## src/rtl/dma_fifo_pkg.sv

```systemverilog
// Shared types and sizing helpers for the DMA data buffer.
package dma_fifo_pkg;

  // Kind of the most recent completed transfer, which a retry may undo.
  typedef enum logic [1:0] {
    OP_NONE = 2'd0,
    OP_PUSH = 2'd1,
    OP_POP  = 2'd2
  } last_op_t;

  function automatic int fifo_depth(input int addr_size);
    return 1 << addr_size;
  endfunction

  function automatic int fifo_chunk(input int addr_size, input int div_factor);
    return (1 << addr_size) >> div_factor;
  endfunction

  // Occupancy needs one more bit than the pointers so DEPTH is representable.
  function automatic int occ_width(input int addr_size);
    return addr_size + 1;
  endfunction

endpackage

```

## src/rtl/dma_fifo_mem.sv

```systemverilog
// DEPTH x DATA storage: synchronous write port, asynchronous read port.
// Contents are deliberately not reset.
module dma_fifo_mem
  import dma_fifo_pkg::*;
#(
  parameter int DATA      = 16,
  parameter int ADDR_SIZE = 5
) (
  input  logic                 clk,
  input  logic                 i_we,
  input  logic [ADDR_SIZE-1:0] i_waddr,
  input  logic [DATA-1:0]      i_wdata,
  input  logic [ADDR_SIZE-1:0] i_raddr,
  output logic [DATA-1:0]      o_rdata
);

  localparam int DEPTH = fifo_depth(ADDR_SIZE);

  logic [DATA-1:0] r_mem [DEPTH];

  // Write the pushed word at the write pointer.
  always_ff @(posedge clk) begin
    if (i_we) begin
      r_mem[i_waddr] <= i_wdata;
    end
  end

  assign o_rdata = r_mem[i_raddr];

endmodule

```

## src/rtl/dma_fifo.sv

```systemverilog
// Single-clock DMA data buffer with one-step rollback for retried transfers.
// Optional macro FIFO_ERR_FLAGS_EN adds sticky overflow/underflow outputs.
//
// last_op  | meaning
// ---------+-----------------------------------------------
// OP_NONE  | previous cycle moved nothing; rollback is a no-op
// OP_PUSH  | previous cycle pushed; rollback retracts wr_ptr
// OP_POP   | previous cycle popped; rollback restores rd_ptr
module dma_fifo
  import dma_fifo_pkg::*;
#(
  parameter int DATA       = 16,
  parameter int ADDR_SIZE  = 5,
  parameter int DIV_FACTOR = 3
) (
  input  logic            clk,
  input  logic            rst,
  input  logic            fifo_enable,
  input  logic            fifo_wr_rd,
  input  logic            fifo_old_add_flag,
  input  logic [DATA-1:0] fifo_in,
  output logic [DATA-1:0] fifo_out,
  output logic            full,
  output logic            empty,
  output logic            empty_partial
`ifdef FIFO_ERR_FLAGS_EN
  ,
  output logic            overflow,
  output logic            underflow
`endif
);

  localparam int DEPTH = fifo_depth(ADDR_SIZE);
  localparam int CHUNK = fifo_chunk(ADDR_SIZE, DIV_FACTOR);
  localparam int OCC_W = occ_width(ADDR_SIZE);

  localparam logic [OCC_W-1:0]     C_OCC_FULL = OCC_W'(DEPTH);
  localparam logic [OCC_W-1:0]     C_OCC_PART = OCC_W'(DEPTH - CHUNK);
  localparam logic [OCC_W-1:0]     C_OCC_ONE  = OCC_W'(1);
  localparam logic [ADDR_SIZE-1:0] C_PTR_ONE  = ADDR_SIZE'(1);

  logic [ADDR_SIZE-1:0] r_wr_ptr, r_rd_ptr;
  logic [OCC_W-1:0]     r_occ;
  last_op_t             r_last_op;
  logic                 r_flag_d;

  logic [ADDR_SIZE-1:0] w_wr_ptr_nxt, w_rd_ptr_nxt;
  logic [OCC_W-1:0]     w_occ_nxt;
  last_op_t             w_last_op_nxt;

  logic w_push_req, w_pop_req, w_push, w_pop, w_rollback;
  logic w_full, w_empty;
  logic [DATA-1:0] w_rdata;

  assign w_full     = (r_occ == C_OCC_FULL);
  assign w_empty    = (r_occ == '0);
  assign w_push_req = fifo_enable & fifo_wr_rd & ~fifo_old_add_flag;
  assign w_pop_req  = fifo_enable & ~fifo_wr_rd & ~fifo_old_add_flag;
  assign w_push     = w_push_req & ~w_full;
  assign w_pop      = w_pop_req & ~w_empty;
  assign w_rollback = fifo_old_add_flag & ~r_flag_d;

  // Register pointers, occupancy, last transfer and previous flag level.
  always_ff @(posedge clk) begin
    if (!rst) begin
      r_wr_ptr  <= '0;
      r_rd_ptr  <= '0;
      r_occ     <= '0;
      r_last_op <= OP_NONE;
      r_flag_d  <= 1'b0;
    end else begin
      r_wr_ptr  <= w_wr_ptr_nxt;
      r_rd_ptr  <= w_rd_ptr_nxt;
      r_occ     <= w_occ_nxt;
      r_last_op <= w_last_op_nxt;
      r_flag_d  <= fifo_old_add_flag;
    end
  end

  // Next-state: rollback on the rising flag edge only, else one push or pop.
  always_comb begin
    w_wr_ptr_nxt  = r_wr_ptr;
    w_rd_ptr_nxt  = r_rd_ptr;
    w_occ_nxt     = r_occ;
    w_last_op_nxt = OP_NONE;
    if (fifo_old_add_flag) begin
      if (w_rollback) begin
        case (r_last_op)
          OP_PUSH: begin
            w_wr_ptr_nxt = r_wr_ptr - C_PTR_ONE;
            w_occ_nxt    = r_occ - C_OCC_ONE;
          end
          OP_POP: begin
            w_rd_ptr_nxt = r_rd_ptr - C_PTR_ONE;
            w_occ_nxt    = r_occ + C_OCC_ONE;
          end
          default: ;
        endcase
      end
    end else if (w_push) begin
      w_wr_ptr_nxt  = r_wr_ptr + C_PTR_ONE;
      w_occ_nxt     = r_occ + C_OCC_ONE;
      w_last_op_nxt = OP_PUSH;
    end else if (w_pop) begin
      w_rd_ptr_nxt  = r_rd_ptr + C_PTR_ONE;
      w_occ_nxt     = r_occ - C_OCC_ONE;
      w_last_op_nxt = OP_POP;
    end
  end

  dma_fifo_mem #(
    .DATA      (DATA),
    .ADDR_SIZE (ADDR_SIZE)
  ) u_mem (
    .clk     (clk),
    .i_we    (w_push),
    .i_waddr (r_wr_ptr),
    .i_wdata (fifo_in),
    .i_raddr (r_rd_ptr),
    .o_rdata (w_rdata)
  );

  assign fifo_out      = w_empty ? '0 : w_rdata;
  assign full          = w_full;
  assign empty         = w_empty;
  assign empty_partial = (r_occ <= C_OCC_PART);

`ifdef FIFO_ERR_FLAGS_EN
  logic r_overflow, r_underflow;

  // Sticky error flags for rejected operations; cleared only by reset.
  always_ff @(posedge clk) begin
    if (!rst) begin
      r_overflow  <= 1'b0;
      r_underflow <= 1'b0;
    end else begin
      if (w_push_req & w_full)  r_overflow  <= 1'b1;
      if (w_pop_req  & w_empty) r_underflow <= 1'b1;
    end
  end

  assign overflow  = r_overflow;
  assign underflow = r_underflow;
`endif

endmodule

```

## config.mk

```make
export PLATFORM = asap7
export DESIGN_NAME = dma_fifo
export DESIGN_NICKNAME = d
export VERILOG_FILES = /design/src/rtl/dma_fifo_pkg.sv /design/src/rtl/dma_fifo_mem.sv /design/src/rtl/dma_fifo.sv
export SDC_FILE = /design/constraint.sdc
export NUM_CORES = 1
export LEC_CHECK = 0
export BUFFER_PORTS_ARGS = -buffer_cell BUFx2_ASAP7_75t_R
export CORE_MARGIN = 2.5
export CORE_UTILIZATION = 57
export CORNER = BC
export CTS_BUF_LIST = BUFx16f_ASAP7_75t_R
export CTS_CLUSTER_DIAMETER = 40
export DETAILED_ROUTE_END_ITERATION = 12
export PLACE_DENSITY = 0.79
export SYNTH_ARGS = -nofsm -noshare
export SYNTH_HDL_FRONTEND = slang
export SYNTH_SLANG_ARGS = --single-unit
```

## constraint.sdc

```tcl
# times in ps, capacitances in fF
create_clock -name clk -period 210 [get_ports clk]
set_input_delay 0 -clock clk [delete_from_list [all_inputs] [get_ports clk]]
set_output_delay 0 -clock clk [all_outputs]
set_load 2 [all_outputs]
```

==> results.json, run 1 <==
{
  "ys_seq_elements": 536,
  "first_iter_violations": 828,
  "dr.pass1.iters": 5,
  "final_common_cell": "AO21x1",
  "netlist_area_um2": 365,
  "grt_pass1_vias": 24200,
  "min_path_cells": 3,
  "clkSinkCount": 536,
  "worstSetupEndpointType": "output port",
  "clk_pin_slew_ps": 17,
  "clock_path_buffers": 3,
  "stdcell_area_um2": 448,
  "worstSetupStartpointType": "flip-flop",
  "fp.dieW_um": 30.3,
  "p_per_area_mw_per_mm2": 23100,
  "grt_max_degree": 42,
  "r2r_slack_ps": -51,
  "syn_nets": 2928,
  "min_to": "u_mem.r_mem[8][9]",
  "syn_area_per_cell_um2": 0.126,
  "outcome": "finished with violations",
  "tightest_slew_ps": 161,
  "syn_inst": 2905,
  "nNetsFinal": 3144,
  "die_h_um": 30.3,
  "drv_slew": 0,
  "period_share_pct": 150,
  "min_period_ps": 315,
  "groute.usage.overall_pct": 11.6,
  "wire_per_inst_um": 2.97,
  "holdCritPathClass": "input pin to flip-flop",
  "arrival_ps": 315,
  "clock.fmax_mhz": 3170,
  "finalHoldViolations": 1,
  "r2r_cells": 11,
  "viasPerCell": 8.25,
  "placed_area_um2": 383,
  "cts_tree": "done",
  "insertion_delay_ps": 67,
  "row_count": 92,
  "crit_type": "flip-flop to output port",
  "final_antenna_net_count": 0,
  "n_antenna_cell": 0,
  "p_leak_nw": 363,
  "setup_viol": 536,
  "cap_violations": 0,
  "die_area_um2": 918,
  "setup_ws_ps": -105,
  "min_from": "fifo_in[9]",
  "rsz0062_at_grt": "true",
  "drt_wl_total_um": 10000,
  "r2r_start": "r_occ[3]",
  "yosys_warnings": 1,
  "overflow": 0,
  "violations": "negative hold slack, negative setup slack",
  "cp_data_required_time_ps": 210,
  "port_buffers": 39,
  "relSlewSlack_pct": 49.8,
  "drc": 0,
  "worstPathMaxFanout": 41,
  "fin_worst_skew_ps": 10.0,
  "design.core.area_um2": 626,
  "num_vias": 27800,
  "place_congestion": 0.604,
  "grt_pass1_wl_um": 13700,
  "cts_root_buf": "BUFx16f",
  "place.detailed.hpwl_um": 5760,
  "hold_ws_ps": -0.848,
  "cts_buffers": 28,
  "irDropWorstVdd_uv": 11300,
  "ys_seq_area_share_pct": 42.9,
  "start_util_pct": 58.2,
  "io-pin-count": 40,
  "htreeDepth": 1,
  "drive_gt1_share_pct": 42.3,
  "r2r-end": "u_mem.r_mem[0][4]",
  "synth_cell_types": 37,
  "area_growth_pct": 22.7,
  "mostFrequentLayoutCells": "AO21x1, DFFHQNx1, NOR2x2"
}
-- registers in the layout, indices dropped and copies added (netlist names), named ones only --
signal       flops
r_last_op        2
r_wr_ptr         5
u_mem.r_mem    512
r_occ            6
r_rd_ptr         5
r_flag_d         1
-- synth_stat cells --
library cell	count	share of area, %
OR3x1	35	0.84
OR4x1	32	0.90
OAI21x1	10	0.32
XOR2x2	3	0.13
BUFx4f	5	0.16
XNOR2x2	11	0.48
BUFx6f	7	0.28
AO21x2	14	0.39
NOR3x1	1	0.044
BUFx12f	1	0.072
AOI21x1	4	0.13
OA21x2	100	2.8
NAND2x1	263	6.3
AND5x2	1	0.080
DFFHQNx1	536	43
BUFx3	31	0.74
AND2x4	9	0.36
FAx1	2	0.11
AND3x4	2	0.11
OA211x2	217	6.9
NOR2x1	448	11
INVx1	237	2.8
AO32x1	1	0.032
AOI211x1	1	0.048
AO21x1	549	13
AO22x1	2	0.072
AO33x2	5	0.20
OR2x2	1	0.024
AND2x2	75	1.8
AND3x1	48	1.2
AO221x1	20	0.80
AND4x1	3	0.084
NAND2x2	5	0.20
AND3x2	4	0.11
BUFx2	211	4.2
OA33x2	9	0.36
NAND3x1	2	0.088
-- what timing repair did --
action                                  in CTS  in global routing
hold buffers                                64                  0
pin swaps                                   25                 21
endpoints found under the setup margin     510                541
setup buffers                               23                 15
hold endpoints to repair                   479                  0
resized for setup                          316                363
gates cloned                                50                 36
-- layout make-up --
type                       count  area (um^2)
multi-input combinational   1879          202
fill                        2481          179
sequential                   536          156
timing repair buffer         438         60.4
inverter                     237         10.6
clock buffer                  31         9.94
tap                          231         6.74
clock inverter                21         1.53
timing repair inverter         1        0.102
-- worst max-delay path, stage by stage (launching register included) --
cell and delay, ps:
DFFHQNx2 51, INVx2 14, BUFx12f 18, OA211x2 51, OR3x1 20, OA211x2 26, OA33x2 26, BUFx2 17
-- how the worst max path moves through the flow --
| stage | from | slack, ps | cells after the start | end |
|---|---|---|---|---|
| 2_1_floorplan | r_occ[2] | -29 | 10 | u_mem.r_mem[3][11] |
| 3_3_place_gp | flip-flop | -26 | 7 | fifo_out[12] |
| 3_5_place_dp | flip-flop | -26 | 7 | fifo_out[12] |
| 4_1_cts | flip-flop | -94 | 9 | fifo_out[1] |
| 5_1_grt | flip-flop | -104 | 7 | fifo_out[10] |
| 6_report | flip-flop | -105 | 7 | fifo_out[7] |
-- report_power, final --
group,leakage [nW],internal (mW),switching (mW)
logic,280,1.56,1.24
registers,71.3,4.39,0.302
clock network,11.1,1.40,1.43
-- per-stage QoR --
stage | instances | setup WS [ps] | util (%) | power [mW] | setup TNS [ps]
after global placement | 3140 | -26.3 | 61.1 | 7.16 | -6305
after global routing | 3374 | -104 | 71.4 | 10.5 | -21967
after detailed placement | 3140 | -26.2 | 61.1 | 7.18 | -7045
after floorplan | 2905 | -28.6 | - | 6.66 | -5735
final | 3374 | -105 | 71.4 | 10.3 | -20576
after CTS | 3328 | -94.0 | 67.5 | 10.1 | -21353
-- logic make-up after synthesis --
family	synth area share, %
compound gates	25.3
xor+xnor	0.616
simple gates	22.8
fa+ha+maj	0.112
buf+inv	8.32
flops	42.9
-- per-layer routing --
layer	wire (um)	share of wire, %	vias to the layer above	global-route usage [%]
M7	10	0.10	-	0.0904
M6	13	0.13	6	0.0720
M5	268	2.7	16	1.57
M4	1640	16	223	2.87
M3	5080	51	2455	24.3
M2	3030	30	15000	26.9
M1	-	-	10100	-
No activity file was read; power rests on OpenSTA's default activity.
==> run 2: changes to the inputs <==
--- a/config.mk
+++ b/config.mk
@@ -13,6 +13,7 @@
 export CTS_CLUSTER_DIAMETER = 40
 export DETAILED_ROUTE_END_ITERATION = 12
 export PLACE_DENSITY = 0.79
+export REMOVE_ABC_BUFFERS = 1
 export SYNTH_ARGS = -nofsm -noshare
 export SYNTH_HDL_FRONTEND = slang
 export SYNTH_SLANG_ARGS = --single-unit
==> run 2 against run 1 <==
  * The run ends with negative setup slack unresolved
  * Combinational power shrank 6%
  * Via count shrank 3.0%
  * Sequential share of layout area grew 0.96 points
  * Hold slack better by 8.2 ps
  * Design area down 2.7%
  * Register-to-register slack improved by 11 ps
  * Non-clock buffer count shrank 23
  * Global-route usage decreased by 0.39 points
  * First-iteration DRC count decreased by 3.0%
  * Clock-buffer cell count shrank 2
  * Critical path depth increased by 1
==> results.json, run 2 (synthesized netlist as in run 1, its figures left out) <==
{
  "num_vias": 27000,
  "relSlewSlack_pct": 68.1,
  "cpMaxStageDelayCell": "DFFHQNx3",
  "finalHoldViolations": 0,
  "grt_pass1_wl_um": 13300,
  "design.core.area_um2": 626,
  "cp_data_required_time_ps": 210,
  "htreeDepth": 1,
  "cts_tree": "done",
  "wire_per_inst_um": 2.78,
  "grt_pass1_vias": 24000,
  "clock_path_buffers": 3,
  "period_share_pct": 148,
  "r2r_slack_ps": -40,
  "fillers": 2691,
  "insertion_delay_ps": 66,
  "dr.pass1.iters": 6,
  "setup_ws_ps": -100,
  "start_util_pct": 58.2,
  "violations": "negative setup slack",
  "cts_root_buf": "BUFx16f",
  "die_h_um": 30.3,
  "largest_reg_flops": 512,
  "drv_slew": 0,
  "grt_max_degree": 35,
  "power.total_mw": 10.1,
  "r2r-end": "u_mem.r_mem[4][14]",
  "n_antenna_cell": 0,
  "overflow": 0,
  "p_per_area_mw_per_mm2": 23200,
  "r2r_cells": 10,
  "viasPerCell": 8.05,
  "regArea_um2": 156,
  "outcome": "finished with violations",
  "cts_buffers": 27,
  "min_path_cells": 5,
  "irDropWorstVdd_uv": 11200,
  "clkSinkCount": 536,
  "worstSetupStartpointType": "flip-flop",
  "final_antenna_net_count": 0,
  "setup_tns_ps": -14623,
  "multi_input_area_um2": 198,
  "min_to": "u_mem.r_mem[13][9]",
  "m4_wirelength_um": 1330,
  "place.detailed.hpwl_um": 5450,
  "cap_violations": 0,
  "p_leak_nw": 341,
  "fin_worst_skew_ps": 9.24,
  "clk_pin_slew_ps": 15,
  "fp.dieW_um": 30.3,
  "r2r_start": "r_occ[0]",
  "drc": 0,
  "final_cells": 3350,
  "top_register": "u_mem.r_mem",
  "die_area_um2": 918,
  "crit_type": "flip-flop to output port",
  "post-place-cells": 3136,
  "max_stage_delay_ps": 67,
  "largestRegisters": "u_mem.r_mem: 512 flops, r_occ: 6 flops",
  "clock.fmax_mhz": 3220,
  "drive_gt1_share_pct": 39.8,
  "worstPathMaxFanout": 15,
  "critical_path.cell_chain": "INVx5, BUFx6f, NAND2x1, AO33x2, OR4x1, OA211x2, OA21x2, BUFx2",
  "place_congestion": 0.578,
  "tightest_slew_ps": 102,
  "final_util_pct": 69.5,
  "holdCritPathClass": "input pin to flip-flop",
  "row_count": 92,
  "min_from": "fifo_in[9]",
  "mostFrequentLayoutCells": "AO21x1, DFFHQNx1, NOR2x2",
  "first_iter_violations": 803,
  "nNetsFinal": 3121,
  "rsz0062_at_grt": "true",
  "min_period_ps": 310,
  "arrival_ps": 310,
  "setup_viol": 537,
  "drt_wl_total_um": 9310,
  "io-pin-count": 40,
  "wl_m3_um": 4780,
  "final_common_cell": "AO21x1",
  "area_growth_pct": 19.4,
  "port_buffers": 39,
  "groute.usage.overall_pct": 11.2,
  "hold_ws_ps": 7.37,
  "worstSetupEndpointType": "output port",
  "m2_length_um": 3030
}
[run 2: power by group]
group          switching, mW  internal [mW]  total (mW)
sequential             0.284           4.39        4.67
clock                   1.46           1.34        2.80
combinational           1.17           1.47        2.64
total                   2.91           7.20        10.1
[run 2: timing repair]
action	CTS	global route
pin swaps	18	12
resized for setup	285	307
cloned	41	19
setup buffers	11	11
hold buffers	85	0
hold endpoints to repair	524	0
endpoints found under the setup margin	473	538
[run 2: layout make-up]
| cell class | count | area share (%) |
|---|---|---|
| Tap cell | 231 | 1.55 |
| Sequential cell | 536 | 35.9 |
| Multi-Input combinational cell | 1881 | 45.5 |
| Timing Repair Buffer | 415 | 12.0 |
| Clock inverter | 21 | 0.485 |
| Inverter | 237 | 2.40 |
| Clock buffer | 29 | 2.14 |
[run 2: worst max path at each step]
stage / endpoint / slack, ps
after floorplan: fifo_out[0] / -1701
after global placement: fifo_out[1] / -23
after detailed placement: fifo_out[6] / -24
after CTS: fifo_out[10] / -97
after global routing: fifo_out[12] / -106
final: fifo_out[12] / -100
[run 2: worst max-delay path, delay by kind of cell (launching register included)]
kind	cells	cell delay (ps)
compound gates	3	74
simple gates	2	37
buf+inv	3	55
flops	1	67
[run 2: stage by stage]
| step | setup slack, ps | area, um^2 |
|---|---|---|
| 3_5_place_dp | -24.4 | 378 |
| 5_1_grt | -106 | 436 |
| 2_1_floorplan | -1701 | 345 |
| 4_1_cts | -97.0 | 416 |
| 3_3_place_gp | -23.2 | 378 |
| 6_report | -100 | 436 |
[run 2: layer usage]
layer  vias to the layer above  track usage, %  share of wire, %
M1                       10000               -                 -
M2                       14800            26.0                33
M3                        2021            23.8                51
M4                         155            2.31                14
M5                           2            1.59               1.9
M6                           2               0                 0
M7                           -               0             0.011
==> run 3: changes to the inputs <==
--- a/config.mk
+++ b/config.mk
@@ -6,13 +6,15 @@
 export NUM_CORES = 1
 export LEC_CHECK = 0
 export BUFFER_PORTS_ARGS = -buffer_cell BUFx2_ASAP7_75t_R
+export CELL_PAD_IN_SITES_DETAIL_PLACEMENT = 0
+export CELL_PAD_IN_SITES_GLOBAL_PLACEMENT = 1
 export CORE_MARGIN = 2.5
-export CORE_UTILIZATION = 57
+export CORE_UTILIZATION = 46
 export CORNER = BC
 export CTS_BUF_LIST = BUFx16f_ASAP7_75t_R
 export CTS_CLUSTER_DIAMETER = 40
 export DETAILED_ROUTE_END_ITERATION = 12
-export PLACE_DENSITY = 0.79
+export PLACE_DENSITY = 0.8
 export REMOVE_ABC_BUFFERS = 1
 export SYNTH_ARGS = -nofsm -noshare
 export SYNTH_HDL_FRONTEND = slang
==> run 3 against run 2 <==
  * The flow still finishes with violations (negative setup slack)
  * Worst setup slack improved by 2.4 ps
  * Critical path type unchanged
  * Fmax grew 0.79%
  * Combinational power increased by 2%
  * Utilization shrank 13 points
  * First-iteration DRC count increased by 2.2%
  * Clock-buffer cell count up 3
  * Final cell count increased by 1.6%
  * Die area grew 20%
  * Routed wire length grew 2.4%
==> results.json, run 3 (synthesized netlist as in run 1, its figures left out) <==
{
  "setup_viol": 533,
  "area_growth_pct": 20.0,
  "place_congestion": 0.585,
  "final_common_cell": "AO21x1",
  "cts_buffers": 28,
  "power.total_mw": 10.2,
  "wl_m3_um": 4860,
  "r2r_start": "r_occ[3]",
  "min_period_ps": 308,
  "setup_tns_ps": -14572,
  "grt_pass1_wl_um": 13400,
  "holdCritPathClass": "input pin to flip-flop",
  "htreeDepth": 1,
  "design.core.area_um2": 781,
  "cts_root_buf": "BUFx16f",
  "outcome": "finished with violations",
  "overflow": 0,
  "top_register": "u_mem.r_mem",
  "nNetsFinal": 3148,
  "largestRegisters": "u_mem.r_mem: 512 flops, r_occ: 6 flops",
  "grt_pass1_vias": 23300,
  "wire_per_inst_um": 2.80,
  "drc": 0,
  "setup_ws_ps": -97.8,
  "place.detailed.hpwl_um": 5700,
  "finalHoldViolations": 0,
  "p_leak_nw": 343,
  "clock_path_buffers": 3,
  "m2_length_um": 3440,
  "io-pin-count": 40,
  "start_util_pct": 46.7,
  "worstPathMaxFanout": 21,
  "die_area_mm2": 0.00110,
  "m4_wirelength_um": 1020,
  "regArea_um2": 156,
  "multi_input_area_um2": 197,
  "num_vias": 26900,
  "fillers": 3715,
  "period_share_pct": 147,
  "viasPerCell": 7.89,
  "cap_violations": 0,
  "rsz0062_at_grt": "true",
  "relSlewSlack_pct": 62.1,
  "grt_max_degree": 34,
  "violations": "negative setup slack",
  "min_from": "fifo_in[12]",
  "cp_top_family": "compound AO/OA/AOI/OAI gates",
  "max_stage_delay_ps": 59,
  "dr.pass1.iters": 4,
  "p_per_area_mw_per_mm2": 23300,
  "arrival_ps": 308,
  "largest_reg_flops": 512,
  "die_h_um": 33.2,
  "fin_worst_skew_ps": 8.14,
  "crit_type": "flip-flop to output port",
  "clkSinkCount": 536,
  "first_iter_violations": 821,
  "critical_path.cell_chain": "BUFx12f, BUFx12f, NAND2x1, OA211x2, OR3x1, OA211x2, OA33x2, BUFx3",
  "worstSetupStartpointType": "flip-flop",
  "groute.usage.overall_pct": 9.52,
  "irDropWorstVdd_uv": 11600,
  "n_antenna_cell": 0,
  "clk_pin_slew_ps": 16,
  "critPathBufInv": 3,
  "cpMaxStageDelayCell": "DFFHQNx3",
  "tightest_slew_ps": 121,
  "worstSetupEndpointType": "output port",
  "fp.dieW_um": 33.2,
  "cts_tree": "done",
  "cp_data_required_time_ps": 210,
  "drv_slew": 0,
  "clock.fmax_mhz": 3250,
  "port_buffers": 39,
  "final_antenna_net_count": 0,
  "row_count": 103,
  "insertion_delay_ps": 67,
  "drive_gt1_share_pct": 39.3,
  "hold_ws_ps": 4.98,
  "mostFrequentLayoutCells": "AO21x1, DFFHQNx1, NOR2x2",
  "drt_wl_total_um": 9530
}
## run 3: timing repair
item	CTS	global route
endpoints found under the hold margin	520	0
resized for setup	254	310
endpoints found under the setup margin	442	535
gates cloned	37	36
hold buffers	72	0
pin swaps	17	19
setup buffers	14	19
## run 3: layout make-up
cell class,count,area share (%)
clock buffer,32,2.35
inverter,237,2.39
sequential,536,35.7
multi-input combinational,1882,44.9
tap,258,1.72
clock inverter,18,0.326
timing repair buffer,440,12.6
## run 3: worst register-to-register path, stage by stage (launching register included)
cell	delay (ps)
DFFHQNx1	41
AND5x2	33
BUFx3	15
AOI211x1	15
BUFx6f	19
AND3x4	31
BUFx6f	20
AND2x4	20
BUFx12f	22
NOR2x2	10
AO21x1	12
## run 3: final timing paths
| kind | end | slack, ps | depth (start not counted) |
|---|---|---|---|
| max | fifo_out[1] | -98 | 8 |
| min | u_mem.r_mem[29][12] | 5 | 4 |
| max reg2reg | u_mem.r_mem[0][15] | -38 | 10 |
| min reg2reg | u_mem.r_mem[0][2] | 36 | 1 |
## run 3: layer usage
layer	track usage, %	share of wire [%]	up-vias
M5	1.41	2.1	4
M2	22.3	36	15000
M4	1.67	11	138
M3	20.4	51	1576
M1	-	-	10100
M6	0	0.031	2
M7	0	0.084	-
## run 3: power breakdown
group / total [mW] / internal [mW] / switching, mW / leakage, nW
sequential: 4.67 / 4.39 / 0.276 / 71.3
clock: 2.84 / 1.43 / 1.41 / 11.2
combinational: 2.69 / 1.50 / 1.19 / 260
## run 3: per-stage QoR
step	std cells	util (%)	cell area (um^2)	setup slack (ps)
after global routing	3403	56.0	438	-103
after floorplan	2650	-	345	-1701
after detailed placement	3178	48.8	381	-22.7
after CTS	3351	53.3	416	-92.0
after global placement	3178	48.8	381	-21.4
final	3403	56.0	438	-97.8
